--- src/rtl/dm_access_pkg.sv ---
// Shared encodings for the data-memory access controller: request sizes,
// controller states and the default memory size.
package dm_access_pkg;

    localparam int unsigned DATA_MEM_SIZE_DEF = 128;

    typedef enum logic [1:0] {
        SZ_BYTE = 2'b00,
        SZ_HALF = 2'b01,
        SZ_WORD = 2'b10,
        SZ_ILL  = 2'b11
    } size_e;

    typedef enum logic [2:0] {
        IDLE,
        RD,
        RDDATA,
        WR,
        DONE
    } state_e;

endpackage

--- src/rtl/dm_access_ctrl_if.sv ---
// CPU-side request/response channel of the data-memory access controller.
interface dm_access_ctrl_if #(
    parameter int unsigned ADDR_W = 32
);
    logic              req;
    logic              req_ready;
    logic              we;
    logic [1:0]        size;
    logic              sign_ext;
    logic [ADDR_W-1:0] addr;
    logic [31:0]       wdata;
    logic [31:0]       rdata;
    logic              done;
    logic              err;

    modport master (
        output req, we, size, sign_ext, addr, wdata,
        input  req_ready, rdata, done, err
    );

    modport slave (
        input  req, we, size, sign_ext, addr, wdata,
        output req_ready, rdata, done, err
    );
endinterface

--- src/rtl/dm_byte_lane.sv ---
// Big-endian lane steering: extracts/extends a load lane from a memory word
// and merges store data into the addressed lane of a read word.
module dm_byte_lane
    import dm_access_pkg::*;
(
    input  logic [31:0] word,
    input  logic [1:0]  offset,
    input  logic [1:0]  size,
    input  logic        sign_ext,
    input  logic [31:0] wdata,
    output logic [31:0] load_data,
    output logic [31:0] store_data
);
    logic [7:0]  lane_b;
    logic [15:0] lane_h;

    always_comb begin
        lane_b     = '0;
        lane_h     = offset[1] ? word[15:0] : word[31:16];
        load_data  = word;
        store_data = word;
        case (offset)
            2'd0:    lane_b = word[31:24];
            2'd1:    lane_b = word[23:16];
            2'd2:    lane_b = word[15:8];
            default: lane_b = word[7:0];
        endcase
        case (size_e'(size))
            SZ_BYTE: begin
                load_data = {{24{sign_ext & lane_b[7]}}, lane_b};
                case (offset)
                    2'd0:    store_data[31:24] = wdata[7:0];
                    2'd1:    store_data[23:16] = wdata[7:0];
                    2'd2:    store_data[15:8]  = wdata[7:0];
                    default: store_data[7:0]   = wdata[7:0];
                endcase
            end
            SZ_HALF: begin
                load_data = {{16{sign_ext & lane_h[15]}}, lane_h};
                if (offset[1]) store_data[15:0]  = wdata[15:0];
                else           store_data[31:16] = wdata[15:0];
            end
            default: begin
                load_data  = word;
                store_data = wdata;
            end
        endcase
    end
endmodule

--- src/rtl/dm_access_ctrl.sv ---
// Load/store initiator for a word-wide big-endian data memory; sub-word
// stores are done as read-modify-write. All outputs are registered.
module dm_access_ctrl
    import dm_access_pkg::*;
#(
    parameter int unsigned DATA_MEM_SIZE = DATA_MEM_SIZE_DEF,
    parameter int unsigned ADDR_W        = 32
) (
    input  logic              clk,
    input  logic              rst_n,
    dm_access_ctrl_if.slave   bus,
    output logic [ADDR_W-1:0] MemAddr,
    output logic [31:0]       MemWriteData,
    output logic              MemWrite,
    output logic              MemRead,
    input  logic [31:0]       MemReadData
);
    localparam logic [ADDR_W-1:0] LAST_ADDR = ADDR_W'(DATA_MEM_SIZE - 1);

    state_e            state, state_n;
    logic [ADDR_W-1:0] addr_q;
    logic              we_q, sign_q;
    logic [1:0]        size_q;
    logic [31:0]       wdata_q;
    logic [31:0]       rdata_q, rdata_n;
    logic              done_q, done_n, err_q, err_n, ready_q, ready_n;
    logic [ADDR_W-1:0] mem_addr_n;
    logic [31:0]       mem_wdata_n;
    logic              mem_rd_n, mem_wr_n;
    logic              accept, req_err;
    logic [31:0]       load_data, store_data;

    assign accept        = bus.req & ready_q;
    assign bus.req_ready = ready_q;
    assign bus.rdata     = rdata_q;
    assign bus.done      = done_q;
    assign bus.err       = err_q;

    always_comb begin
        req_err = 1'b0;
        case (size_e'(bus.size))
            SZ_BYTE: req_err = 1'b0;
            SZ_HALF: req_err = bus.addr[0];
            SZ_WORD: req_err = |bus.addr[1:0];
            default: req_err = 1'b1;
        endcase
        if (bus.addr > LAST_ADDR) req_err = 1'b1;
    end

    dm_byte_lane u_lane (
        .word       (MemReadData),
        .offset     (addr_q[1:0]),
        .size       (size_q),
        .sign_ext   (sign_q),
        .wdata      (wdata_q),
        .load_data  (load_data),
        .store_data (store_data)
    );

    always_ff @(posedge clk) begin
        if (!rst_n) begin
            state        <= IDLE;
            ready_q      <= 1'b1;
            done_q       <= 1'b0;
            err_q        <= 1'b0;
            rdata_q      <= '0;
            MemAddr      <= '0;
            MemWriteData <= '0;
            MemRead      <= 1'b0;
            MemWrite     <= 1'b0;
            addr_q       <= '0;
            we_q         <= 1'b0;
            size_q       <= '0;
            sign_q       <= 1'b0;
            wdata_q      <= '0;
        end else begin
            state        <= state_n;
            ready_q      <= ready_n;
            done_q       <= done_n;
            err_q        <= err_n;
            rdata_q      <= rdata_n;
            MemAddr      <= mem_addr_n;
            MemWriteData <= mem_wdata_n;
            MemRead      <= mem_rd_n;
            MemWrite     <= mem_wr_n;
            if (accept) begin
                addr_q  <= bus.addr;
                we_q    <= bus.we;
                size_q  <= bus.size;
                sign_q  <= bus.sign_ext;
                wdata_q <= bus.wdata;
            end
        end
    end

    always_comb begin
        state_n = state;
        case (state)
            IDLE: begin
                if (accept) begin
                    if (req_err)                                  state_n = DONE;
                    else if (bus.we && size_e'(bus.size) == SZ_WORD) state_n = WR;
                    else                                          state_n = RD;
                end
            end
            RD:      state_n = RDDATA;
            RDDATA:  state_n = we_q ? WR : DONE;
            WR:      state_n = DONE;
            DONE:    state_n = IDLE;
            default: state_n = IDLE;
        endcase
    end

    // Outputs are computed as next values so every port comes straight from a flop.
    always_comb begin
        mem_addr_n  = MemAddr;
        mem_wdata_n = MemWriteData;
        rdata_n     = rdata_q;
        mem_rd_n    = 1'b0;
        mem_wr_n    = 1'b0;
        done_n      = 1'b0;
        err_n       = 1'b0;
        ready_n     = (state_n == IDLE);
        if (accept && !req_err) begin
            mem_addr_n = {bus.addr[ADDR_W-1:2], 2'b00};
            if (bus.we) mem_wdata_n = bus.wdata;
        end
        if (state == RDDATA) begin
            if (we_q) mem_wdata_n = store_data;
            else      rdata_n     = load_data;
        end
        case (state_n)
            RD:   mem_rd_n = 1'b1;
            WR:   mem_wr_n = 1'b1;
            DONE: begin
                done_n = 1'b1;
                err_n  = (state == IDLE) && req_err;
            end
            default: ;
        endcase
    end
endmodule
--- src/flat_wrapper.sv ---
// flat-port wrapper written by rule: the top's interface ports become plain ports
module dm_access_ctrl_flat import dm_access_pkg::*;
#(
    parameter int unsigned DATA_MEM_SIZE = DATA_MEM_SIZE_DEF,
    parameter int unsigned ADDR_W        = 32
)
  (clk, rst_n, MemAddr, MemWriteData, MemWrite, MemRead, MemReadData, bus_req, bus_we, bus_size, bus_sign_ext, bus_addr, bus_wdata, bus_req_ready, bus_rdata, bus_done, bus_err);
  dm_access_ctrl_if #(.ADDR_W(ADDR_W)) bus_i ();
  input  logic clk;
  input  logic rst_n;
  output logic [ADDR_W-1:0] MemAddr;
  output logic [31:0] MemWriteData;
  output logic MemWrite;
  output logic MemRead;
  input  logic [31:0] MemReadData;
  input wire logic [$bits(bus_i.req)-1:0] bus_req;
  input wire logic [$bits(bus_i.we)-1:0] bus_we;
  input wire logic [$bits(bus_i.size)-1:0] bus_size;
  input wire logic [$bits(bus_i.sign_ext)-1:0] bus_sign_ext;
  input wire logic [$bits(bus_i.addr)-1:0] bus_addr;
  input wire logic [$bits(bus_i.wdata)-1:0] bus_wdata;
  output wire logic [$bits(bus_i.req_ready)-1:0] bus_req_ready;
  output wire logic [$bits(bus_i.rdata)-1:0] bus_rdata;
  output wire logic [$bits(bus_i.done)-1:0] bus_done;
  output wire logic [$bits(bus_i.err)-1:0] bus_err;
  assign bus_i.req = bus_req;
  assign bus_i.we = bus_we;
  assign bus_i.size = bus_size;
  assign bus_i.sign_ext = bus_sign_ext;
  assign bus_i.addr = bus_addr;
  assign bus_i.wdata = bus_wdata;
  assign bus_req_ready = bus_i.req_ready;
  assign bus_rdata = bus_i.rdata;
  assign bus_done = bus_i.done;
  assign bus_err = bus_i.err;
  dm_access_ctrl #(.DATA_MEM_SIZE(DATA_MEM_SIZE), .ADDR_W(ADDR_W)) u_core (.clk(clk), .rst_n(rst_n), .bus(bus_i), .MemAddr(MemAddr), .MemWriteData(MemWriteData), .MemWrite(MemWrite), .MemRead(MemRead), .MemReadData(MemReadData));
endmodule
--- config.mk ---
export PLATFORM = asap7
export DESIGN_NAME = dm_access_ctrl_flat
export DESIGN_NICKNAME = d
export VERILOG_FILES = /design/src/rtl/dm_access_pkg.sv /design/src/rtl/dm_access_ctrl_if.sv /design/src/rtl/dm_byte_lane.sv /design/src/rtl/dm_access_ctrl.sv /design/src/flat_wrapper.sv
export SDC_FILE = /design/constraint.sdc
export NUM_CORES = 1
export LEC_CHECK = 0
export ABC_AREA = 1
export BUFFER_PORTS_ARGS = -buffer_cell BUFx2_ASAP7_75t_R
export CORE_ASPECT_RATIO = 1.1
export CORE_MARGIN = 1
export CORE_UTILIZATION = 48
export CORNER = TC
export CTS_BUF_LIST = BUFx16f_ASAP7_75t_R
export CTS_CLUSTER_DIAMETER = 30
export CTS_CLUSTER_SIZE = 8
export DETAILED_ROUTE_END_ITERATION = 12
export GPL_TIMING_DRIVEN = 0
export PLACE_DENSITY = 0.71
export SETUP_SLACK_MARGIN = 50.0
export SYNTH_ARGS = -nofsm -noshare
export SYNTH_HDL_FRONTEND = slang
export SYNTH_HIERARCHICAL = 1
export SYNTH_MINIMUM_KEEP_SIZE = 0
export SYNTH_SLANG_ARGS = --single-unit
--- constraint.sdc ---
# times in ps, capacitances in fF
create_clock -name clk -period 280 [get_ports clk]
set_input_delay 28 -clock clk [delete_from_list [all_inputs] [get_ports clk]]
set_output_delay 28 -clock clk [all_outputs]
set_load 3 [all_outputs]
Yosys cells after proc, flatten, opt, wreduce, memory -nomap -nowiden
Cells that the tools add are included.
{ "word_totals": {"regBits": 140, "in_bits": 103} }
{ "op_classes": {"order_cmp": 1, "n_eq_ne": 11, "n_mux": 24, "bitwise": 4, "n_reduce_logical": 13} }
{ "op_table": {"columns": ["operator", "n"], "rows": [
  ["$mux 32", 4],
  ["$pmux 32 s2", 2],
  ["$mux 16", 3],
  ["$gt 32x7->1 const B", 1],
  ["$mux 8", 4],
  ["$pmux 8 s3", 1],
  ["$pmux 3 s4", 1],
  ["$eq 3x2->1 const B", 3],
  ["$mux 3", 3],
  ["$eq 2x1->1 const B", 3],
  ["$eq 3x1->1 const B", 2],
  ["$logic_not 2->1", 3],
  ["$logic_not 3->1", 2],
  ["$eq 2x2->1 const B", 2],
  ["$mux 1", 4],
  ["$reduce_and 2->1", 2],
  ["$and 1x1->1", 3],
  ["$eq 3x3->1 const B", 1],
  ["$logic_and 1x1->1", 3],
  ["$pmux 1 s3", 1],
  ["$reduce_or 3->1", 1],
  ["$mux 2", 1],
  ["$reduce_or 2->1", 1],
  ["$logic_not 1->1", 1],
  ["$not 1->1", 1]
]} }

Longest topological paths before layout
{ "logic_depth": {"depth_word": 8, "depth_mapped": 13} }

Modules after synthesis
The synthesis kept the hierarchy.
{ "by_module_without_submodules": {"columns": ["module", "instances", "cells_each", "area_per_inst_um2", "seq_area_each_um2"], "rows": [
  ["dm_access_ctrl", 1, 731, 92.248, 40.532],
  ["dm_byte_lane", 1, 301, 30.210, 0.000]
]} }

Worst setup path before layout
No wires, ideal clock.
{ "synth_timing": {"path_type": "register to register", "start": "register u_core.size_q[1]", "end": "register u_core.MemWriteData[15]", "arrival_ps": 303.4, "required_ps": 259.7, "path_slack_ps": -43.7, "path_stages_with_launch": 14, "n_path_buf": 2, "period_less_slack_ps": 323.7, "cell_sequence": "DFFHQNx1 INVx1 BUFx6f INVx4 NAND2x1 NAND2x1 INVx2 BUFx6f AOI22x1 NAND2x2 AND3x1 AO21x1 OAI21x1 NOR2x2"} }
{ "synth_between": {"elab_chain_len": 4} }
{ "synth_lines": {"columns": ["element", "line_no", "source"], "rows": [
  ["from (decl)", "dm_access_ctrl.sv:23", "logic [1:0] size_q;"],
  ["from (signal assigned)", "dm_access_ctrl.sv:89", "size_q <= bus.size;"],
  ["$eq 2x1->1 or $logic_not 2->1 (tied branches)", "dm_byte_lane.sv:28", "case (size_e'(size))"],
  ["$pmux 32 s2 (*)", "dm_byte_lane.sv:28", null],
  ["net u_core.store_data[15]", "dm_access_ctrl.sv:31", "logic [31:0] load_data, store_data;"],
  ["$mux 32 (*)", "dm_access_ctrl.sv:129", "if (we_q) mem_wdata_n = store_data;"],
  ["$mux 32 (*)", "dm_access_ctrl.sv:128", "if (state == RDDATA) begin"],
  ["to (signal assigned)", "dm_access_ctrl.sv:83", "MemWriteData <= mem_wdata_n;"],
  ["to (decl)", "dm_access_ctrl.sv:13", "output logic [31:0] MemWriteData,"]
]} }
The timed path passes the listed nets; every way through them passes the cells marked *.
A chain may end at the register's enable or synchronous reset.

Worst setup path in the final report
{ "layout_timing": {"start": "register u_core.size_q[1]", "end": "register u_core.MemWriteData[3]"} }
The elaborated chain is that of the path after synthesis.

==> flow_summary_export.csv <==
group,metric,value,unit
synthesis,syn-cell-area,122,sq um
setup_path,critical_path_peak_fanout,5,
timing,timing.max_slew.rel_slack,80.2,%
cts,clock-root-buffer,"BUFx16f_ASAP7_75t_R",
place,gp_routability_congestion,0.614,
routing,drtIter0Drc,173,
synthesis,synth.largest_area_cell,"DFFHQNx1_ASAP7_75t_R",
synthesis,synthFlopType,"DFFHQNx1_ASAP7_75t_R",
cells_and_area,diodes,0,
global_routing,m3_usage,23.7,%
global_routing,globalRoutem2Util,26.8,%
place,placedCellCount,1355,
global_routing,grt-ovfl-total,0,
cts,ctsLongestPathBuffers,2,
synthesis,synth_largest_type_area_fraction,33.1,%
cts,clk-insertion-delay-late,63,ps
setup_path,critical_path.reg2reg.endpoint,"u_core/MemWriteData[3]",
setup_path,r2r.worst_path.cells,12,
setup_path,worstPathArrival,329,ps
pwr,leakagePower,0.166,uW
timing,final_max_slew_viol_count,0,
cells_and_area,nNetsFinal,1452,
setup_path,critPathCaptureType,"register",
floorplanning,floorplan.rows,61,
global_routing,pin_count_of_the_biggest_net_entering_global_routing,17,
routing,final_antenna_net_count,0,
timing,grt_setup_unrepaired,"true",
floorplanning,floorplan.io_pins,204,
cts,cts_inserted_buffers,17,
synthesis,post_synth.cell_area_avg,0.119,sq um
timing,fin_ws,-1.54,ps
global_routing,gr-max-usage-layer,"M2",
timing,hold_vio_cnt_final,0,
synthesis,synthCells,1032,
timing,final.period_utilization,101,%
setup_path,timing.setup.critical_path_class,"register to register",
routing,route.vias.total,10000,
timing,min_period,282,ps
setup_path,worst-endpoint-required,327,ps
timing,clock_skew,8.58,ps
global_routing,via_count_of_the_first_global_routing_pass,9376,
worst_hold_path,worst_hold_path.num_cells,3,
setup_path,worst-r2r-setup-slack,-2,ps
routing,routed_via_density,6.77,
synthesis,yosysWarnings,34,
floorplanning,die_y,18.8,um
outcome,status,"complete, but fails checks",
cts,cts.sink_count,139,
worst_hold_path,timing.hold.worst.start,"bus_wdata[20]",
routing,post_route_wl,3.24,mm
timing,hold_slack,7.42,ps
place,io_buffer_count,200,
routing,post_drt_wl_per_cell,2.19,um
routing,first_pass_iters,4,
synthesis,synth_async_sr_flop_share,0,%
timing,max_clock_freq,3550,MHz
cells_and_area,drive_above_1_share,48.6,%
pwr,power_density,11100,nW/um^2
synthesis,synth.yosys.seq_area_share,33.1,%
cts,tritoncts,"built",
synthesis,synth-seq-cells,139,
cells_and_area,stdcell_count,1484,
place,pre_cts_slack,-44.3,ps
pwr,power.total,1780,uW
cts,cts-htree-levels,4,
global_routing,first_pass_grt_wire_length,4.85,mm
routing,remaining_drc_errors,0,
place,hpwlAfterDp,2.46,mm
cts,clk_transition_reported_paths,12,ps
global_routing,grt_usage,12.0,%
global_routing,gr-usage-m4,4.74,%
cells_and_area,flow.area_growth_from_synthesis,31.4,%
worst_hold_path,hold_path_end,"u_core/wdata_q[20]",
setup_path,start_kind,"register",
floorplanning,core,250,sq um
floorplanning,die_w,17.2,um
pwr,vdd.ir_drop.worst,0.00686,V
setup_path,crit-reg2reg-launch,"u_core/size_q[1]",
floorplanning,die-area,323,sq um
cells_and_area,fin_util,64.4,%
synthesis,netlist_top_cells_area,"DFFHQNx1_ASAP7_75t_R, NAND2x1_ASAP7_75t_R, OA21x2_ASAP7_75t_R",
timing,final-setup-viol-count,1,
floorplanning,initial_utilization,49.0,%
synthesis,post_synth_num_cell_types,28,
outcome,failed_checks,"setup timing",
worst_hold_path,holdCritPathClass,"primary input to register",
timing,tightest_slew,63.3,ps
job,maxCapViolations,0,
cell families after synthesis:
kind of cell           after synthesis  synth area share, %
and+or+nand+nor                    346                 29.3
AOI/OAI and AO/OA                  300                 26.1
buffers and inverters              246                 11.5
DFF                                139                 33.1
other                                1               0.0357
area by class of cell:
type	instances	area, sq um
repair buffers	296	23.4
plain buffers	72	8.54
clock buffers	18	5.77
flip-flops and latches	139	40.5
multi-input cells	647	69.5
well taps	122	3.56
clock inverters	14	1.55
fillers	1400	89.0
tie cells	2	0.0875
inverters	174	8.03
synth_stat cells, types with 6 or more instances:
cell type and count:
AND2x4_ASAP7_75t_R 8, BUFx3_ASAP7_75t_R 9, NAND3x1_ASAP7_75t_R 29, OA211x2_ASAP7_75t_R 32
OA21x2_ASAP7_75t_R 98, AOI21x1_ASAP7_75t_R 6, BUFx6f_ASAP7_75t_R 12, BUFx2_ASAP7_75t_R 49
AND2x2_ASAP7_75t_R 45, DFFHQNx1_ASAP7_75t_R 139, NOR2x1_ASAP7_75t_R 26, INVx1_ASAP7_75t_R 168
AND3x1_ASAP7_75t_R 63, NOR2x2_ASAP7_75t_R 34, NAND2x1_ASAP7_75t_R 130, OAI21x1_ASAP7_75t_R 54
AO21x1_ASAP7_75t_R 82, AOI22x1_ASAP7_75t_R 28
cell usage in the layout, fill, tap and decap left out, types with 2 or more instances in the layout:
cell	n
AOI22x1_ASAP7_75t_R	28
BUFx16f_ASAP7_75t_R	18
INVx5_ASAP7_75t_R	3
CKINVDCx5p33_ASAP7_75t_R	2
NOR2x2_ASAP7_75t_R	36
NOR3x1_ASAP7_75t_R	2
OAI21x1_ASAP7_75t_R	54
AND2x4_ASAP7_75t_R	13
OA211x2_ASAP7_75t_R	32
TIELOx1_ASAP7_75t_R	2
INVx6_ASAP7_75t_R	2
AO21x1_ASAP7_75t_R	82
BUFx12f_ASAP7_75t_R	6
OA21x2_ASAP7_75t_R	98
NOR2x1_ASAP7_75t_R	25
AND2x2_ASAP7_75t_R	40
AOI21x1_ASAP7_75t_R	6
NAND3x2_ASAP7_75t_R	3
DFFHQNx1_ASAP7_75t_R	139
NAND3x1_ASAP7_75t_R	28
BUFx2_ASAP7_75t_R	270
INVx3_ASAP7_75t_R	5
NAND2x2_ASAP7_75t_R	22
BUFx4f_ASAP7_75t_R	6
AND3x1_ASAP7_75t_R	62
BUFx6f_ASAP7_75t_R	41
NAND2x1_ASAP7_75t_R	112
BUFx3_ASAP7_75t_R	43
INVx2_ASAP7_75t_R	16
INVx1_ASAP7_75t_R	159
per-stage QoR:
step	setup TNS, ps	area [sq um]
finish	-1.54	161
global placement	-529	142
CTS	-0.0255	158
detailed placement	-566	142
global route	-165	161
floorplan	-86.7	124
where the power goes:
group / switching, uW / internal, uW / total [uW]
logic: 217 / 192 / 409
clock network: 294 / 460 / 754
registers: 4.65 / 611 / 616
total: 516 / 1260 / 1780
metal layers:
layer | up-vias | routed length [um]
M7 | - | 5
M6 | 4 | 7
M5 | 6 | 119
M4 | 123 | 362
M3 | 675 | 1520
M2 | 5285 | 1230
M1 | 3949 | -
sequential cells by signal, summed over array words and instances, names as in the netlist:
| name | flops |
|---|---|
| u_core/wdata_q | 32 |
| u_core/state | 3 |
| u_core/MemWrite | 1 |
| u_core/sign_q | 1 |
| u_core/MemAddr | 30 |
| u_core/MemRead | 1 |
| u_core/bus.req_ready | 1 |
| u_core/bus.rdata | 32 |
| u_core/addr_q | 2 |
| u_core/size_q | 2 |
| u_core/MemWriteData | 32 |
| u_core/we_q | 1 |
| u_core/bus.err | 1 |
repair_timing:
item / in CTS / in global routing
setup buffers: 34 / 14
setup endpoints to repair: 87 / 89
cloned: 7 / 0
hold buffers: 42 / 0
pin swaps: 71 / 53
gates resized for setup: 64 / 29
endpoints found under the hold margin: 42 / 0
critical path: stages (launching register included):
cell	delay, ps
DFFHQNx1_ASAP7_75t_R	52
INVx2_ASAP7_75t_R	18
BUFx6f_ASAP7_75t_R	21
INVx6_ASAP7_75t_R	8
NAND2x2_ASAP7_75t_R	14
BUFx6f_ASAP7_75t_R	22
BUFx3_ASAP7_75t_R	18
AO21x1_ASAP7_75t_R	20
OA21x2_ASAP7_75t_R	22
AND3x1_ASAP7_75t_R	26
AO21x1_ASAP7_75t_R	19
OAI21x1_ASAP7_75t_R	14
NOR2x2_ASAP7_75t_R	12
worst max-delay path by stage:
stage | startpoint | endpoint | slack, ps | cells after the start
4_1_cts | u_core/addr_q[1] | u_core/MemWriteData[21] | -0.03 | 11
3_5_place_dp | u_core/size_q[1] | u_core/MemWriteData[15] | -44 | 13
6_report | u_core/size_q[1] | u_core/MemWriteData[3] | -2 | 12
3_3_place_gp | u_core/size_q[1] | u_core/MemWriteData[15] | -42 | 13
5_1_grt | u_core/size_q[1] | u_core/MemWriteData[20] | -10 | 12
2_1_floorplan | u_core/size_q[1] | u_core/MemWriteData[15] | -19 | 13
(Power assumes the default switching activity.)
